===== config.mk =====
export PLATFORM = asap7
export DESIGN_NAME = moldudp64_line_arbiter
export DESIGN_NICKNAME = d
export VERILOG_FILES = /design/src/rtl/moldudp64_line_arbiter.sv
export SDC_FILE = /design/constraint.sdc
export NUM_CORES = 1
export LEC_CHECK = 0
export CAP_MARGIN = 10
export CELL_PAD_IN_SITES_DETAIL_PLACEMENT = 0
export CELL_PAD_IN_SITES_GLOBAL_PLACEMENT = 1
export CORE_MARGIN = 1
export CORE_UTILIZATION = 25
export CORNER = BC
export DETAILED_ROUTE_END_ITERATION = 8
export DONT_BUFFER_PORTS = 1
export PLACE_DENSITY_LB_ADDON = 0.2
export SETUP_SLACK_MARGIN = 40.0
export SYNTH_ARGS = -nofsm -noshare
export SYNTH_HDL_FRONTEND = slang
export SYNTH_SLANG_ARGS = --single-unit

===== constraint.sdc =====
# times in ps, capacitances in fF
create_clock -name clkIn -period 355 [get_ports clkIn]
set_input_delay 17.75 -clock clkIn [delete_from_list [all_inputs] [get_ports clkIn]]
set_output_delay 17.75 -clock clkIn [all_outputs]
set_load 3 [all_outputs]

===== src/rtl/moldudp64_line_arbiter.sv =====
`default_nettype none
// ============================================================================
// Module   : moldudp64_line_arbiter
// Purpose  : N-line MoldUDP64 arbiter; forwards each sequence number once,
//            drops duplicates and accepts gaps after a bounded wait.
// Revision : 1.0 - initial release
// ============================================================================
module moldudp64_line_arbiter #(
  parameter int N_CH     = 2,
  parameter int DATA_W   = 8,
  parameter int SEQ_W    = 64,
  parameter int GAP_WAIT = 64,
  parameter int CNT_W    = 16
) (
  input  logic                    clkIn,
  input  logic                    rstIn,
  input  logic [N_CH-1:0]         chValidIn,
  input  logic [N_CH*DATA_W-1:0]  chDataIn,
  input  logic [N_CH-1:0]         chLastIn,
  input  logic [N_CH*SEQ_W-1:0]   chSeqIn,
  output logic [N_CH-1:0]         chReadyOut,
  output logic                    itchDataValidOut,
  output logic [DATA_W-1:0]       itchDataOut,
  output logic                    itchLastOut,
  output logic [SEQ_W-1:0]        itchSeqOut,
  input  logic                    itchReadyIn,
  output logic                    packetLostOut,
  output logic [CNT_W-1:0]        gapCountOut,
  output logic [CNT_W-1:0]        dupCountOut
);

  localparam int c_SEL_W = (N_CH > 1) ? $clog2(N_CH) : 1;
  localparam int c_TMR_W = $clog2(GAP_WAIT + 1);
  localparam logic [c_TMR_W-1:0] c_TMR_LAST = c_TMR_W'(GAP_WAIT - 1);

  typedef enum logic [1:0] {
    IDLE = 2'd0,
    FWD  = 2'd1,
    DROP = 2'd2
  } state_t;

  state_t               r_state, w_stateNext;
  logic [c_SEL_W-1:0]   r_sel, w_selNext;
  logic [c_TMR_W-1:0]   r_gapTmr, w_gapTmrNext;
  logic [SEQ_W-1:0]     r_expSeq;
  logic                 r_synced;
  logic                 r_outValid;
  logic [DATA_W-1:0]    r_outData;
  logic                 r_outLast;
  logic [SEQ_W-1:0]     r_outSeq;
  logic [CNT_W-1:0]     r_gapCount;
  logic [CNT_W-1:0]     r_dupCount;

  // Head classification, lowest index wins within each class
  logic                 w_hitInOrder, w_hitDup, w_anyValid;
  logic [c_SEL_W-1:0]   w_inOrderIdx, w_dupIdx, w_minIdx;
  logic [SEQ_W-1:0]     w_minSeq;

  always_comb begin
    w_hitInOrder = 1'b0;
    w_hitDup     = 1'b0;
    w_anyValid   = 1'b0;
    w_inOrderIdx = '0;
    w_dupIdx     = '0;
    w_minIdx     = '0;
    w_minSeq     = '1;
    for (int i = 0; i < N_CH; i++) begin
      if (chValidIn[i]) begin
        if (!w_hitInOrder && (!r_synced || chSeqIn[i*SEQ_W +: SEQ_W] == r_expSeq)) begin
          w_hitInOrder = 1'b1;
          w_inOrderIdx = c_SEL_W'(i);
        end
        if (!w_hitDup && (chSeqIn[i*SEQ_W +: SEQ_W] < r_expSeq)) begin
          w_hitDup = 1'b1;
          w_dupIdx = c_SEL_W'(i);
        end
        if (!w_anyValid || (chSeqIn[i*SEQ_W +: SEQ_W] < w_minSeq)) begin
          w_anyValid = 1'b1;
          w_minSeq   = chSeqIn[i*SEQ_W +: SEQ_W];
          w_minIdx   = c_SEL_W'(i);
        end
      end
    end
  end

  // Signals of the locked line
  logic                 w_selValid, w_selLast;
  logic [DATA_W-1:0]    w_selData;
  logic [SEQ_W-1:0]     w_selSeq;

  always_comb begin
    w_selValid = 1'b0;
    w_selLast  = 1'b0;
    w_selData  = '0;
    w_selSeq   = '0;
    for (int i = 0; i < N_CH; i++) begin
      if (c_SEL_W'(i) == r_sel) begin
        w_selValid = chValidIn[i];
        w_selLast  = chLastIn[i];
        w_selData  = chDataIn[i*DATA_W +: DATA_W];
        w_selSeq   = chSeqIn[i*SEQ_W +: SEQ_W];
      end
    end
  end

  logic w_selReady, w_accept, w_gapPulse;

  always_comb begin
    w_stateNext  = r_state;
    w_selNext    = r_sel;
    w_gapTmrNext = r_gapTmr;
    w_gapPulse   = 1'b0;
    w_selReady   = 1'b0;
    case (r_state)
      IDLE: begin
        if (w_hitInOrder) begin
          w_selNext    = w_inOrderIdx;
          w_stateNext  = FWD;
          w_gapTmrNext = '0;
        end else if (w_hitDup) begin
          w_selNext    = w_dupIdx;
          w_stateNext  = DROP;
          w_gapTmrNext = '0;
        end else if (w_anyValid) begin
          // Only ahead-of-sequence heads: wait for another line to fill the gap
          if (r_gapTmr == c_TMR_LAST) begin
            w_selNext    = w_minIdx;
            w_stateNext  = FWD;
            w_gapPulse   = 1'b1;
            w_gapTmrNext = '0;
          end else begin
            w_gapTmrNext = r_gapTmr + c_TMR_W'(1);
          end
        end else begin
          w_gapTmrNext = '0;
        end
      end
      FWD: begin
        w_selReady = !r_outValid || itchReadyIn;
        if (w_selValid && w_selReady && w_selLast) w_stateNext = IDLE;
      end
      DROP: begin
        w_selReady = 1'b1;
        if (w_selValid && w_selLast) w_stateNext = IDLE;
      end
      default: w_stateNext = IDLE;
    endcase
  end

  assign w_accept = w_selValid && w_selReady;

  always_comb begin
    chReadyOut = '0;
    for (int i = 0; i < N_CH; i++) begin
      if (c_SEL_W'(i) == r_sel) chReadyOut[i] = w_selReady;
    end
  end

  always_ff @(posedge clkIn) begin
    if (rstIn) begin
      r_state    <= IDLE;
      r_sel      <= '0;
      r_gapTmr   <= '0;
      r_expSeq   <= '0;
      r_synced   <= 1'b0;
      r_outValid <= 1'b0;
      r_outData  <= '0;
      r_outLast  <= 1'b0;
      r_outSeq   <= '0;
      r_gapCount <= '0;
      r_dupCount <= '0;
    end else begin
      r_state  <= w_stateNext;
      r_sel    <= w_selNext;
      r_gapTmr <= w_gapTmrNext;
      if (r_state == FWD && w_accept) begin
        r_outValid <= 1'b1;
        r_outData  <= w_selData;
        r_outLast  <= w_selLast;
        r_outSeq   <= w_selSeq;
        if (w_selLast) begin
          r_expSeq <= w_selSeq + SEQ_W'(1);
          r_synced <= 1'b1;
        end
      end else if (itchReadyIn) begin
        r_outValid <= 1'b0;
      end
      if (r_state == DROP && w_accept && w_selLast && r_dupCount != '1)
        r_dupCount <= r_dupCount + CNT_W'(1);
      if (w_gapPulse && r_gapCount != '1)
        r_gapCount <= r_gapCount + CNT_W'(1);
    end
  end

  assign itchDataValidOut = r_outValid;
  assign itchDataOut      = r_outData;
  assign itchLastOut      = r_outLast;
  assign itchSeqOut       = r_outSeq;
  assign packetLostOut    = w_gapPulse;
  assign gapCountOut      = r_gapCount;
  assign dupCountOut      = r_dupCount;

endmodule
`default_nettype wire


==> impl_results.md, run 1 <==
* Status: finished, final reports clean
* Cell with the most instances after synthesis: INVx1
* Power Density at 13600 nW/um^2
* Synth unique cells at between 40 and 50
* Largest cells by area after synthesis: DFFHQNx1, XOR2x2, OA211x2, AO21x1, AND2x2
* RD Place Congestion at 0.544
* Area grow syn2layout at 15.5%
* CP bufs+invs at 1
* FP Rows at 109
* Via count at 18320
* Fmax at between 2 and 3 GHz
* Layout cell share with drive strength beyond 1 at 49.0%
* Synth area leader: DFFHQNx1
* Clock-pin transition on the worst setup and hold timing paths at 13 ps
* CTS Sinks at approximately 180
* Fin crit share at 99.2%
* CTS Buffer Depth at 2
* GR Overflow Total at 0
* Maximum VDD drop at roughly 5 mV
* TritonCTS clock tree: done
* ANT cells at 0
* Finished Cell Area at 254 sq um
* Register bit count reported by yosys at 181
* Crit-path leading delay family: simple AND/OR/NAND/NOR gates
* # DRC at 0
* Nature of the critical path endpoint: output pin
* Synth cell count leaders: INVx1, DFFHQNx1, AO21x1
* Drt total wl at 7640 um
* Worst Hold Depth at 4
* Layout filler cell count at 4106
* CP Max Fanout at 5
* Final min period at 352 ps
* Required time of the critical path at 337 ps
* Slowest-stage cell, CP: DFFHQNx2
* Pin count of the biggest net entering global routing at 89
* Cts bufs inserted at 17
* H-tree depth at 4
* Final hold slack at 5.40 ps
* Ys async rst share at 0%
* Critical Path, Cell by Cell: XOR2x2 > AND5x2 > AND4x1 > AND5x2 > AND3x1 > AO22x1 > OR3x2 > AND3x4 > AND2x4 > BUFx4f
* Skew-Pair Late Insertion Delay at around 65 ps
* Slowest stage delay, CP at 49 ps
* Placed cell area at around 230 sq um
* Crit path depth at 10
* R2r worst-path depth at 13
* Critical path startpoint category: flip-flop
* CORE AREA at 871 sq um
* DRT Pass-1 Iters at 5
* Leak at 181 nW
* RSZ-0062 raised after global routing: yes
* Final Hold Viols at 0
* Syn nets at a little over 2000
* Cell mode on critical path: AND5x2
* Global-route wire length before repair at 10600 um
* Dominant synthesized flop cell: DFFHQNx1
* Hold path start: chDataIn[0]
* CP Class: reg2out
* Post-place setup slack at 3.34 ps
* DRT iter0 DRCs at 381
* Max_cap viols at 0
* Initial Utilization at 25.2%
* Remaining antenna violation count at 0
* Final setup margin at between 2 and 3 ps
* Worst path arrival time at 335 ps
* Post-Layout Cell Count at between 2000 and 2500
* Die height at 31.7 um
* Slew Viols, Final at 0
* Final count of negative-setup-slack endpoints at 0
* WL per Instance at 3.30 um
* IO Count at 260
* Number of global-route vias before repair at approximately 16000
* Worst hold path class: in2reg
* Drt via density at 7.91
* Mapped Avg Cell Area at 0.117 sq um
* Setup TNS at 0 ps
* Critical path startpoint: r_expSeq[55]
* Clock Tree Root: BUFx8
* Yosys top cell area share at approximately a quarter
* Post-DP HPWL at 5650 um
* Input/output buffers at 0
* Reg2reg start: r_expSeq[55]
* Inst Count DP at 2131
* DIE WIDTH at 31.7 um
* Syn Inst Count at 1882
* Ys Warns at 1
* Slew HR at 55.5%
* Register area share after synthesis at 24.0%
* Mapped Area at 220 sq um
* Nets at 2181
* Clock skew at around 7 ps
* Actual slew at the worst max-slew pin at approximately 140 ps
* Total track usage at between 8 and 9%
* Die area at 1000 sq um
-- sequential cells by signal, indices dropped and copies added, names as in the netlist --
| signal | count |
|---|---|
| itchSeqOut | 64 |
| r_expSeq | 64 |
| dupCountOut | 16 |
| gapCountOut | 16 |
| itchDataOut | 8 |
| r_gapTmr | 7 |
| r_state | 2 |
| itchDataValidOut | 1 |
| itchLastOut | 1 |
| r_sel | 1 |
| r_synced | 1 |
-- routing by layer --
metal | global-route usage [%] | vias up | routed length [um] | part of all wire [%]
M7 | 0 | - | 0 | 0
M3 | 17.0 | 984 | 3460 | 45
M6 | 0 | 0 | 0 | 0
M4 | 3.68 | 179 | 726 | 9.5
M5 | 2.56 | 0 | 305 | 4.0
M2 | 20.3 | 10278 | 3150 | 41
M1 | - | 6879 | - | -
-- cells by family after synthesis --
kind of cell / share of synthesized area [%]
simple gates: 25.0
compound gates: 29.2
buf+inv: 8.64
flops: 24.0
xor+xnor: 11.8
fa+ha+maj: 1.37
-- power by group --
part / leakage (nW) / switching (mW) / total (mW) / internal, mW
Clock: 7.70 / 0.385 / 0.968 / 0.583
Combinational: 143 / 0.662 / 1.40 / 0.740
Sequential: 30.2 / 0.0802 / 1.08 / 0.997
Total: 181 / 1.13 / 3.45 / 2.32
-- what timing repair did --
| item | 4_1_cts | 5_1_grt |
|---|---|---|
| gates cloned | 2 | 0 |
| pin swaps | 33 | 48 |
| resized for setup | 52 | 37 |
| setup buffers | 32 | 45 |
| hold buffers | 74 | 0 |
| setup endpoints to repair | 46 | 58 |
| hold endpoints to repair | 83 | 0 |
-- path summary, 6_finish.rpt --
| path | end | slack [ps] |
|---|---|---|
| hold / removal | itchDataOut[0] | 5 |
| hold reg to reg | r_synced | 42 |
| setup / recovery | packetLostOut | 3 |
| setup reg to reg | gapCountOut[11] | 3 |
-- area by class of cell --
type	instances	area, sq um	area share (%)
clock inverter	9	1.14	0.448
multi-input combinational	1355	152	59.7
inverter	218	9.59	3.78
clock buffer	23	6.91	2.72
tap	273	7.96	3.13
timing repair buffer	257	23.8	9.38
sequential	181	53.0	20.9
-- worst reg2reg max path, stage delays in order (launching register included) --
cell and delay, ps:
DFFHQNx2 49, XOR2x2 30, AND5x2 30, AND4x1 29, AND5x2 29, AND3x1 20
AO22x1 16, OR3x2 16, BUFx3 17, AND5x2 30, BUFx6f 18, AND4x1 25
XNOR2x2 21, AND2x2 14
-- stage by stage --
stage          total power, mW  util (%)
2_1_floorplan             2.24         -
3_3_place_gp              2.40      26.3
3_5_place_dp              2.40      26.3
4_1_cts                   3.45      28.5
5_1_grt                   3.57      29.2
6_report                  3.45      29.2
-- cell usage in the layout, fill, tap and decap left out, types with 40 or more instances in the layout --
cell type and instances:
OR2x2 97, NOR2x1 47, AND3x1 78, INVx1 216
XOR2x2 126, OA211x2 162, DFFHQNx1 169, AND2x2 151
NAND2x1 80, AO22x1 55, AO21x1 174, BUFx2 73
AOI21x1 40, BUFx3 150
Power figures use the tool's default switching activity.
==> run 2, diff against run 1 <==
ABC_AREA = 1   (was unset)
RECOVER_POWER = 100   (was unset)
==> run 2 against run 1 <==
Against the previous run: power shrank 5.0%; worst hold slack lost 2.5 ps; critical path depth grew 4; largest cell class unchanged; count of clock-buffer cells in the layout shrank 1; combinational power shrank 6%; flip-flop and latch count is the same; sequential share of layout area shrank 3.4 points; via count grew 11%; clock power grew 2%; fmax grew 7.6%.
==> impl_results.md, run 2 <==
* TritonCTS clock tree: done
* Required time of the critical path at 405 ps (+68 ps)
* DRT iter0 DRCs at 192 (-50%)
* Slack of the worst reg-to-reg path at 28 ps (+25 ps)
* CTS Buffer Depth at 2 (unchanged)
* Fmax at 3.06 GHz (+7.6%)
* CORE AREA at 1040 sq um (+19%)
* Post-Layout Cell Count at 2940 (+27%)
* CP Max Fanout at 7 (+2)
* Switching portion of total power at 34.5% (+1.8 points)
* DRT Pass-1 Iters at 4 (-1)
* Slew Viols, Final at 0 (unchanged)
* FP Rows at 119 (+9.2%)
* Leak at 214 nW (+18%)
* Mapped Area at 262 sq um (+19%)
* Status: finished, final reports clean
* Nature of the critical path endpoint: flip-flop
* Largest cells by area after synthesis: DFFHQNx1, NAND2x1, OA21x2, XOR2x2, NOR2x1
* Most common cell after layout, fill and taps aside: NAND2x1
* Ys Warns at 1 (unchanged)
* DIE WIDTH at 34.4 um (+8.7%)
* Slowest stage delay, CP at 54 ps (+4 ps)
* # DRC at 0 (unchanged)
* Yosys top cell area share at 20.1% (-3.9 points)
* Power Density at 10700 nW/um^2 (-21%)
* Critical path startpoint category: flip-flop
* Max_cap viols at 0 (unchanged)
* Synth unique cells at 44 (-4.3%)
* Nets at 2783 (+28%)
* Clock power frac at 30.0% (+1.9 points)
* Internal Power at 2.14 mW (-7.6%)
* CP Class: reg2reg
* Maximum VDD drop at 4.25 mV (-17%)
* Final hold slack at 2.87 ps (-2.53 ps)
* Register share of total power at 29.9% (-1.3 points)
* Number of global-route vias before repair at 18732 (+18%)
* Actual slew at the worst max-slew pin at 170 ps (+27.4 ps)
* Via count at 20415 (+11%)
* Die area at 1180 sq um (+18%)
* Total power at 3.28 mW (-5.0%)
* Register bit count reported by yosys at 181 (unchanged)
* Dominant synthesized flop cell: DFFHQNx1
* Synth area leader: DFFHQNx1
* CTS Sinks at 181 (unchanged)
* Layout cell share with drive strength beyond 1 at 41.0% (-8.0 points)
* Mapped Avg Cell Area at 0.113 sq um (-3.4%)
* Initial Utilization at 25.3% (about the same)
* Post-DP HPWL at 6200 um (+9.7%)
* Total track usage at 8.28% (-0.62 points)
* Worst setup path endpoint: r_expSeq[57]
* NetSw at 1.13 mW (+0.35%)
* Critical path startpoint: r_sel
* Clock-pin transition on the worst setup and hold timing paths at 11 ps (-2 ps)
* Cell with the most instances after synthesis: NAND2x1
* Skew-Pair Late Insertion Delay at 66 ps (about the same)
* Syn Inst Count at 2326 (+24%)
* Final min period at 327 ps (-25.0 ps)
* Layout filler cell count at 4991 (+22%)
* Final Hold Viols at 0 (unchanged)
* Worst hold path class: in2reg
* WL per Instance at 2.84 um (-14%)
* R2r worst-path depth at 14 (+1)
* Ys async rst share at 0% (unchanged)
* RSZ-0062 raised after global routing: yes
* Most frequent cells in the layout: NAND2x1, INVx1, BUFx2
* IO Count at 260 (unchanged)
* Final count of negative-setup-slack endpoints at 0 (unchanged)
* Fin crit share at 92.2% (-7.0 points)
* GR Overflow Total at 0 (unchanged)
* Input/output buffers at 0 (unchanged)
* Synth cell count leaders: NAND2x1, INVx1, OA21x2
* RD Place Congestion at 0.552 (+1.6%)
* Clock skew at 6.71 ps (-0.300 ps)
* Inst Count DP at 2558 (+20%)
* Combinational cell fraction of total power at 40.1% (-0.6 points)
* Critical Path, Cell by Cell: BUFx2 > BUFx12f > BUFx12f > NAND2x2 > OAI21x1 > NAND2x1 > NOR2x1 > NAND3x1 > NOR2x1 > NAND3x2 > NOR3x1 > NAND3x1 > XOR2x2 > AOI21x1
* Die height at 34.4 um (+8.7%)
* Register area share after synthesis at 20.1% (-3.9 points)
* Slew HR at 46.9% (-8.6 points)
* Placed cell area at 265 sq um (+16%)
* Cts bufs inserted at 17 (unchanged)
* Worst path arrival time at 377 ps (+43 ps)
* Seq. cell area at 53.2 sq um (+0.52%)
* Setup TNS at 0 ps (unchanged)
* R2r endpoint: r_expSeq[57]
* Global-route wire length before repair at 11800 um (+12%)
* H-tree depth at 4 (unchanged)
* Area of the multi-input gates at 186 sq um (+23%)
* Drt total wl at 8360 um (+9.4%)
* Syn nets at 2477 (+22%)
* Finished Cell Area at 306 sq um (+20%)
* Area grow syn2layout at 16.5%
* Clock Tree Root: BUFx8
* ANT cells at 0 (unchanged)
* Pin count of the biggest net entering global routing at 74 (-17%)
* Drt via density at 6.94 (-12%)
* Remaining antenna violation count at 0 (unchanged)
* Slowest-stage cell, CP: DFFHQNx1
* Reg2reg start: r_sel
run 2: cell types whose count changed after synthesis, sizes merged, moves of 88 or more:
cell / change
OAI21: +109
INV: +124
NAND2: +287
AOI21: +99
OR2: -88
OA21: +191
OA211: -160
NOR2: +162
run 2: area by class of cell:
| cell class | instances | area share (%) |
|---|---|---|
| Sequential cell | 181 | 17.4 |
| Timing Repair Buffer | 391 | 11.0 |
| Multi-Input combinational cell | 1698 | 61.0 |
| Clock buffer | 22 | 2.32 |
| Tap cell | 298 | 2.84 |
| Inverter | 342 | 5.04 |
| Clock inverter | 7 | 0.410 |
| Timing Repair inverter | 1 | 0.0334 |
run 2: kinds of logic (layout without fill, tap and decap cells):
family	after synthesis	in the layout	synth area share [%]
and+or+nand+nor	855	855	31.8
adders and majority gates	19	19	0.950
xor gates and xnor gates	195	195	12.0
DFF	181	181	20.1
AOI/OAI and AO/OA	629	629	25.5
buffers and inverters	447	763	9.70
run 2: power groups by stage:
stage / sequential [mW] / clock (mW) / combinational, mW
after floorplan: 0.980 / 0 / 1.05
after global placement: 1.00 / 0 / 1.11
after detailed placement: 1.00 / 0 / 1.11
after CTS: 0.979 / 1.00 / 1.26
after global routing: 0.983 / 1.03 / 1.38
final: 0.978 / 0.984 / 1.31
run 2: metal layers:
metal	track usage [%]	routed length (um)
M7	0	0
M6	0	0
M5	2.19	321
M4	2.96	628
M3	17.0	4050
M2	18.1	3350
run 2: worst min path at each step:
stage	from	to	slack, ps	cells after the start
finish	chSeqIn[83]	r_expSeq[19]	3	5
global route	chSeqIn[89]	r_expSeq[25]	0.005	5
CTS	chSeqIn[68]	itchSeqOut[4]	0.1	4
detailed placement	rstIn	gapCountOut[1]	22	1
global placement	rstIn	gapCountOut[1]	22	1
floorplan	chSeqIn[0]	r_expSeq[0]	30	3
run 2: repair_timing:
action | CTS | global route
endpoints found under the setup margin | 10 | 43
setup buffers | 29 | 65
cloned | 1 | 6
endpoints found under the hold margin | 159 | 0
pin swaps | 21 | 53
hold buffers | 252 | 0
run 2: critical path, delay by kind of cell (launching register included):
| family | cells | cell delay, ps |
|---|---|---|
| simple gates | 8 | 135 |
| buf+inv | 3 | 72 |
| compound gates | 2 | 22 |
| xor+xnor | 1 | 22 |
| flops | 1 | 54 |
run 2: per-stage QoR:
step | util [%] | worst slack (ps)
floorplan | - | 73.1
global placement | 25.5 | 33.4
detailed placement | 25.5 | 32.5
CTS | 28.4 | 31.4
global route | 29.4 | 10.9
finish | 29.4 | 27.7
==> run 3, diff against run 2 <==
--- a/constraint.sdc
+++ b/constraint.sdc
@@ -4,2 +4,2 @@
 set_output_delay 17.75 -clock clkIn [all_outputs]
-set_load 3 [all_outputs]
+set_load 0.5 [all_outputs]
==> run 3 against run 2 <==
Against the previous run: sequential share of layout area fell by 0.075 points; design area up 0.27%; fmax shrank 0.80%; first-iteration DRC count grew 4.7%; routed wire length up 1.2%; worst setup slack got worse by 2.6 ps; combinational power down 4%; register-to-register slack got worse by 3 ps; clock skew fell by 0.74 ps; clock power is essentially flat.
==> impl_results.md, run 3 (synthesis results as in run 2) <==
* Status: finished, final reports clean
* Nets at 2787 (+0.14%)
* Leak at 213 nW (-0.38%)
* Setup TNS at 0 ps (unchanged)
* Worst path arrival time at 379 ps (+2 ps)
* Drt via density at 6.97 (+0.40%)
* Required time of the critical path at 404 ps (about the same)
* IO Count at 260 (unchanged)
* Total track usage at 8.36% (+0.081 points)
* WL per Instance at 2.87 um (+0.99%)
* Critical path startpoint: r_expSeq[46]
* Actual slew at the worst max-slew pin at 187 ps (+17.1 ps)
* Slack of the worst reg-to-reg path at 25 ps (-3 ps)
* Final count of negative-setup-slack endpoints at 0 (unchanged)
* NetSw at 1.10 mW (-2.3%)
* CP Max Fanout at 5 (-2)
* DIE WIDTH at 34.4 um (unchanged)
* FP Rows at 119 (unchanged)
* Max_cap viols at 0 (unchanged)
* Layout cell share with drive strength beyond 1 at 41.0% (about the same)
* Clock power frac at 30.9% (+0.9 points)
* CTS Buffer Depth at 2 (unchanged)
* RD Place Congestion at 0.555 (+0.56%)
* Slew Viols, Final at 0 (unchanged)
* Maximum VDD drop at 4.02 mV (-5.5%)
* # DRC at 0 (unchanged)
* Most common cell after layout, fill and taps aside: NAND2x1
* Pin count of the biggest net entering global routing at 74 (unchanged)
* RSZ-0062 raised after global routing: yes
* DRT Pass-1 Iters at 4 (unchanged)
* R2r worst-path depth at 17 (+3)
* ANT cells at 0 (unchanged)
* Register share of total power at 30.2% (+0.3 points)
* DRT iter0 DRCs at 201 (+4.7%)
* CP Class: reg2reg
* Worst hold path class: in2reg
* TritonCTS clock tree: done
* Slew HR at 41.6% (-5.4 points)
* Skew-Pair Late Insertion Delay at 66 ps (about the same)
* Total power at 3.24 mW (-1.0%)
* Reg2reg start: r_expSeq[46]
* Cts bufs inserted at 17 (unchanged)
* Final hold slack at 2.84 ps (-0.0367 ps)
* Hold path start: chSeqIn[72]
* Combinational cell fraction of total power at 38.9% (-1.2 points)
* H-tree depth at 4 (unchanged)
* Critical path startpoint category: flip-flop
* Clock Tree Root: BUFx8
* Final min period at 330 ps (+2.64 ps)
* Nature of the critical path endpoint: flip-flop
* Clock-pin transition on the worst setup and hold timing paths at 14 ps (+3 ps)
* Global-route wire length before repair at 11900 um (+1.1%)
* Post-DP HPWL at 6210 um (+0.11%)
* Switching portion of total power at 34.1% (-0.44 points)
* CTS Sinks at 181 (unchanged)
* Clock skew at 5.96 ps (-0.741 ps)
* Fin crit share at 92.9% (+0.74 points)
* Input/output buffers at 0 (unchanged)
* Power Density at 10600 nW/um^2 (-1.3%)
* Worst setup path endpoint: gapCountOut[4]
* Initial Utilization at 25.3% (unchanged)
* R2r endpoint: gapCountOut[4]
* Die area at 1180 sq um (unchanged)
* Number of global-route vias before repair at 18733 (+0.0053%)
* Fmax at 3.03 GHz (-0.80%)
* Internal Power at 2.14 mW (-0.35%)
* Area grow syn2layout at 16.8%
* Most frequent cells in the layout: NAND2x1, INVx1, BUFx2
* GR Overflow Total at 0 (unchanged)
* Remaining antenna violation count at 0 (unchanged)
* CORE AREA at 1040 sq um (unchanged)
* Final Hold Viols at 0 (unchanged)
* Via count at 20546 (+0.64%)
* Drt total wl at 8460 um (+1.2%)
* Die height at 34.4 um (unchanged)
## run 3: repair_timing
action / 4_1_cts / 5_1_grt
pin swaps: 23 / 56
cloned: 2 / 4
endpoints found under the hold margin: 159 / 4
hold buffers: 246 / 5
endpoints found under the setup margin: 18 / 40
setup buffers: 26 / 74
## run 3: metal layers
layer  vias up  global-route usage (%)  routed length [um]
M1        8016                       -                   -
M4         225                    2.79                 628
M3         884                    17.0                4090
M7           -                       0                   0
M6           0                       0                   0
M2       11421                    18.6                3410
M5           0                    2.31                 330
## run 3: metrics by stage
stage	cell area [sq um]	cells	setup slack, ps	utilization (%)
2_1_floorplan	262	2326	74.9	-
3_3_place_gp	265	2558	33.1	25.5
3_5_place_dp	265	2558	29.9	25.5
4_1_cts	295	2864	35.6	28.4
5_1_grt	307	2947	13.0	29.5
6_report	307	2947	25.1	29.5
## run 3: how the worst min path moves through the flow
stage | to | slack [ps] | cells after the start
finish | itchSeqOut[8] | 3 | 4
CTS | itchSeqOut[55] | 0.2 | 5
floorplan | r_expSeq[0] | 30 | 3
global placement | gapCountOut[1] | 22 | 1
detailed placement | gapCountOut[1] | 22 | 1
global route | itchSeqOut[8] | 0.2 | 4
## run 3: critical path: stages, from the launching register on
cell      delay, ps
DFFHQNx1         52
XNOR2x2          31
NOR2x1           10
NAND2x1          12
NOR2x1           15
INVx1             9
NOR2x1           11
NAND2x1          13
OAI21x1          16
NAND2x2           9
NAND2x1          21
NOR3x2           16
BUFx2            21
BUFx6f           15
INVx1            19
BUFx2            20
OAI21x1           8
AOI21x1          10
## run 3: layout make-up
| cell class | count | area [sq um] |
|---|---|---|
| sequential | 181 | 53.1 |
| clock inverter | 9 | 1.91 |
| inverter | 342 | 15.4 |
| fill | 5001 | 733 |
| clock buffer | 23 | 7.09 |
| timing repair buffer | 395 | 33.7 |
| tap | 298 | 8.69 |
| multi-input combinational | 1698 | 187 |
| timing repair inverter | 1 | 0.0437 |
## run 3: power groups by stage
stage | clock network (mW) | logic [mW] | registers, mW
global placement | 0 | 1.07 | 1.00
CTS | 1.02 | 1.22 | 0.979
detailed placement | 0 | 1.07 | 1.00
global route | 1.04 | 1.32 | 0.983
finish | 1.00 | 1.26 | 0.979
floorplan | 0 | 1.00 | 0.980
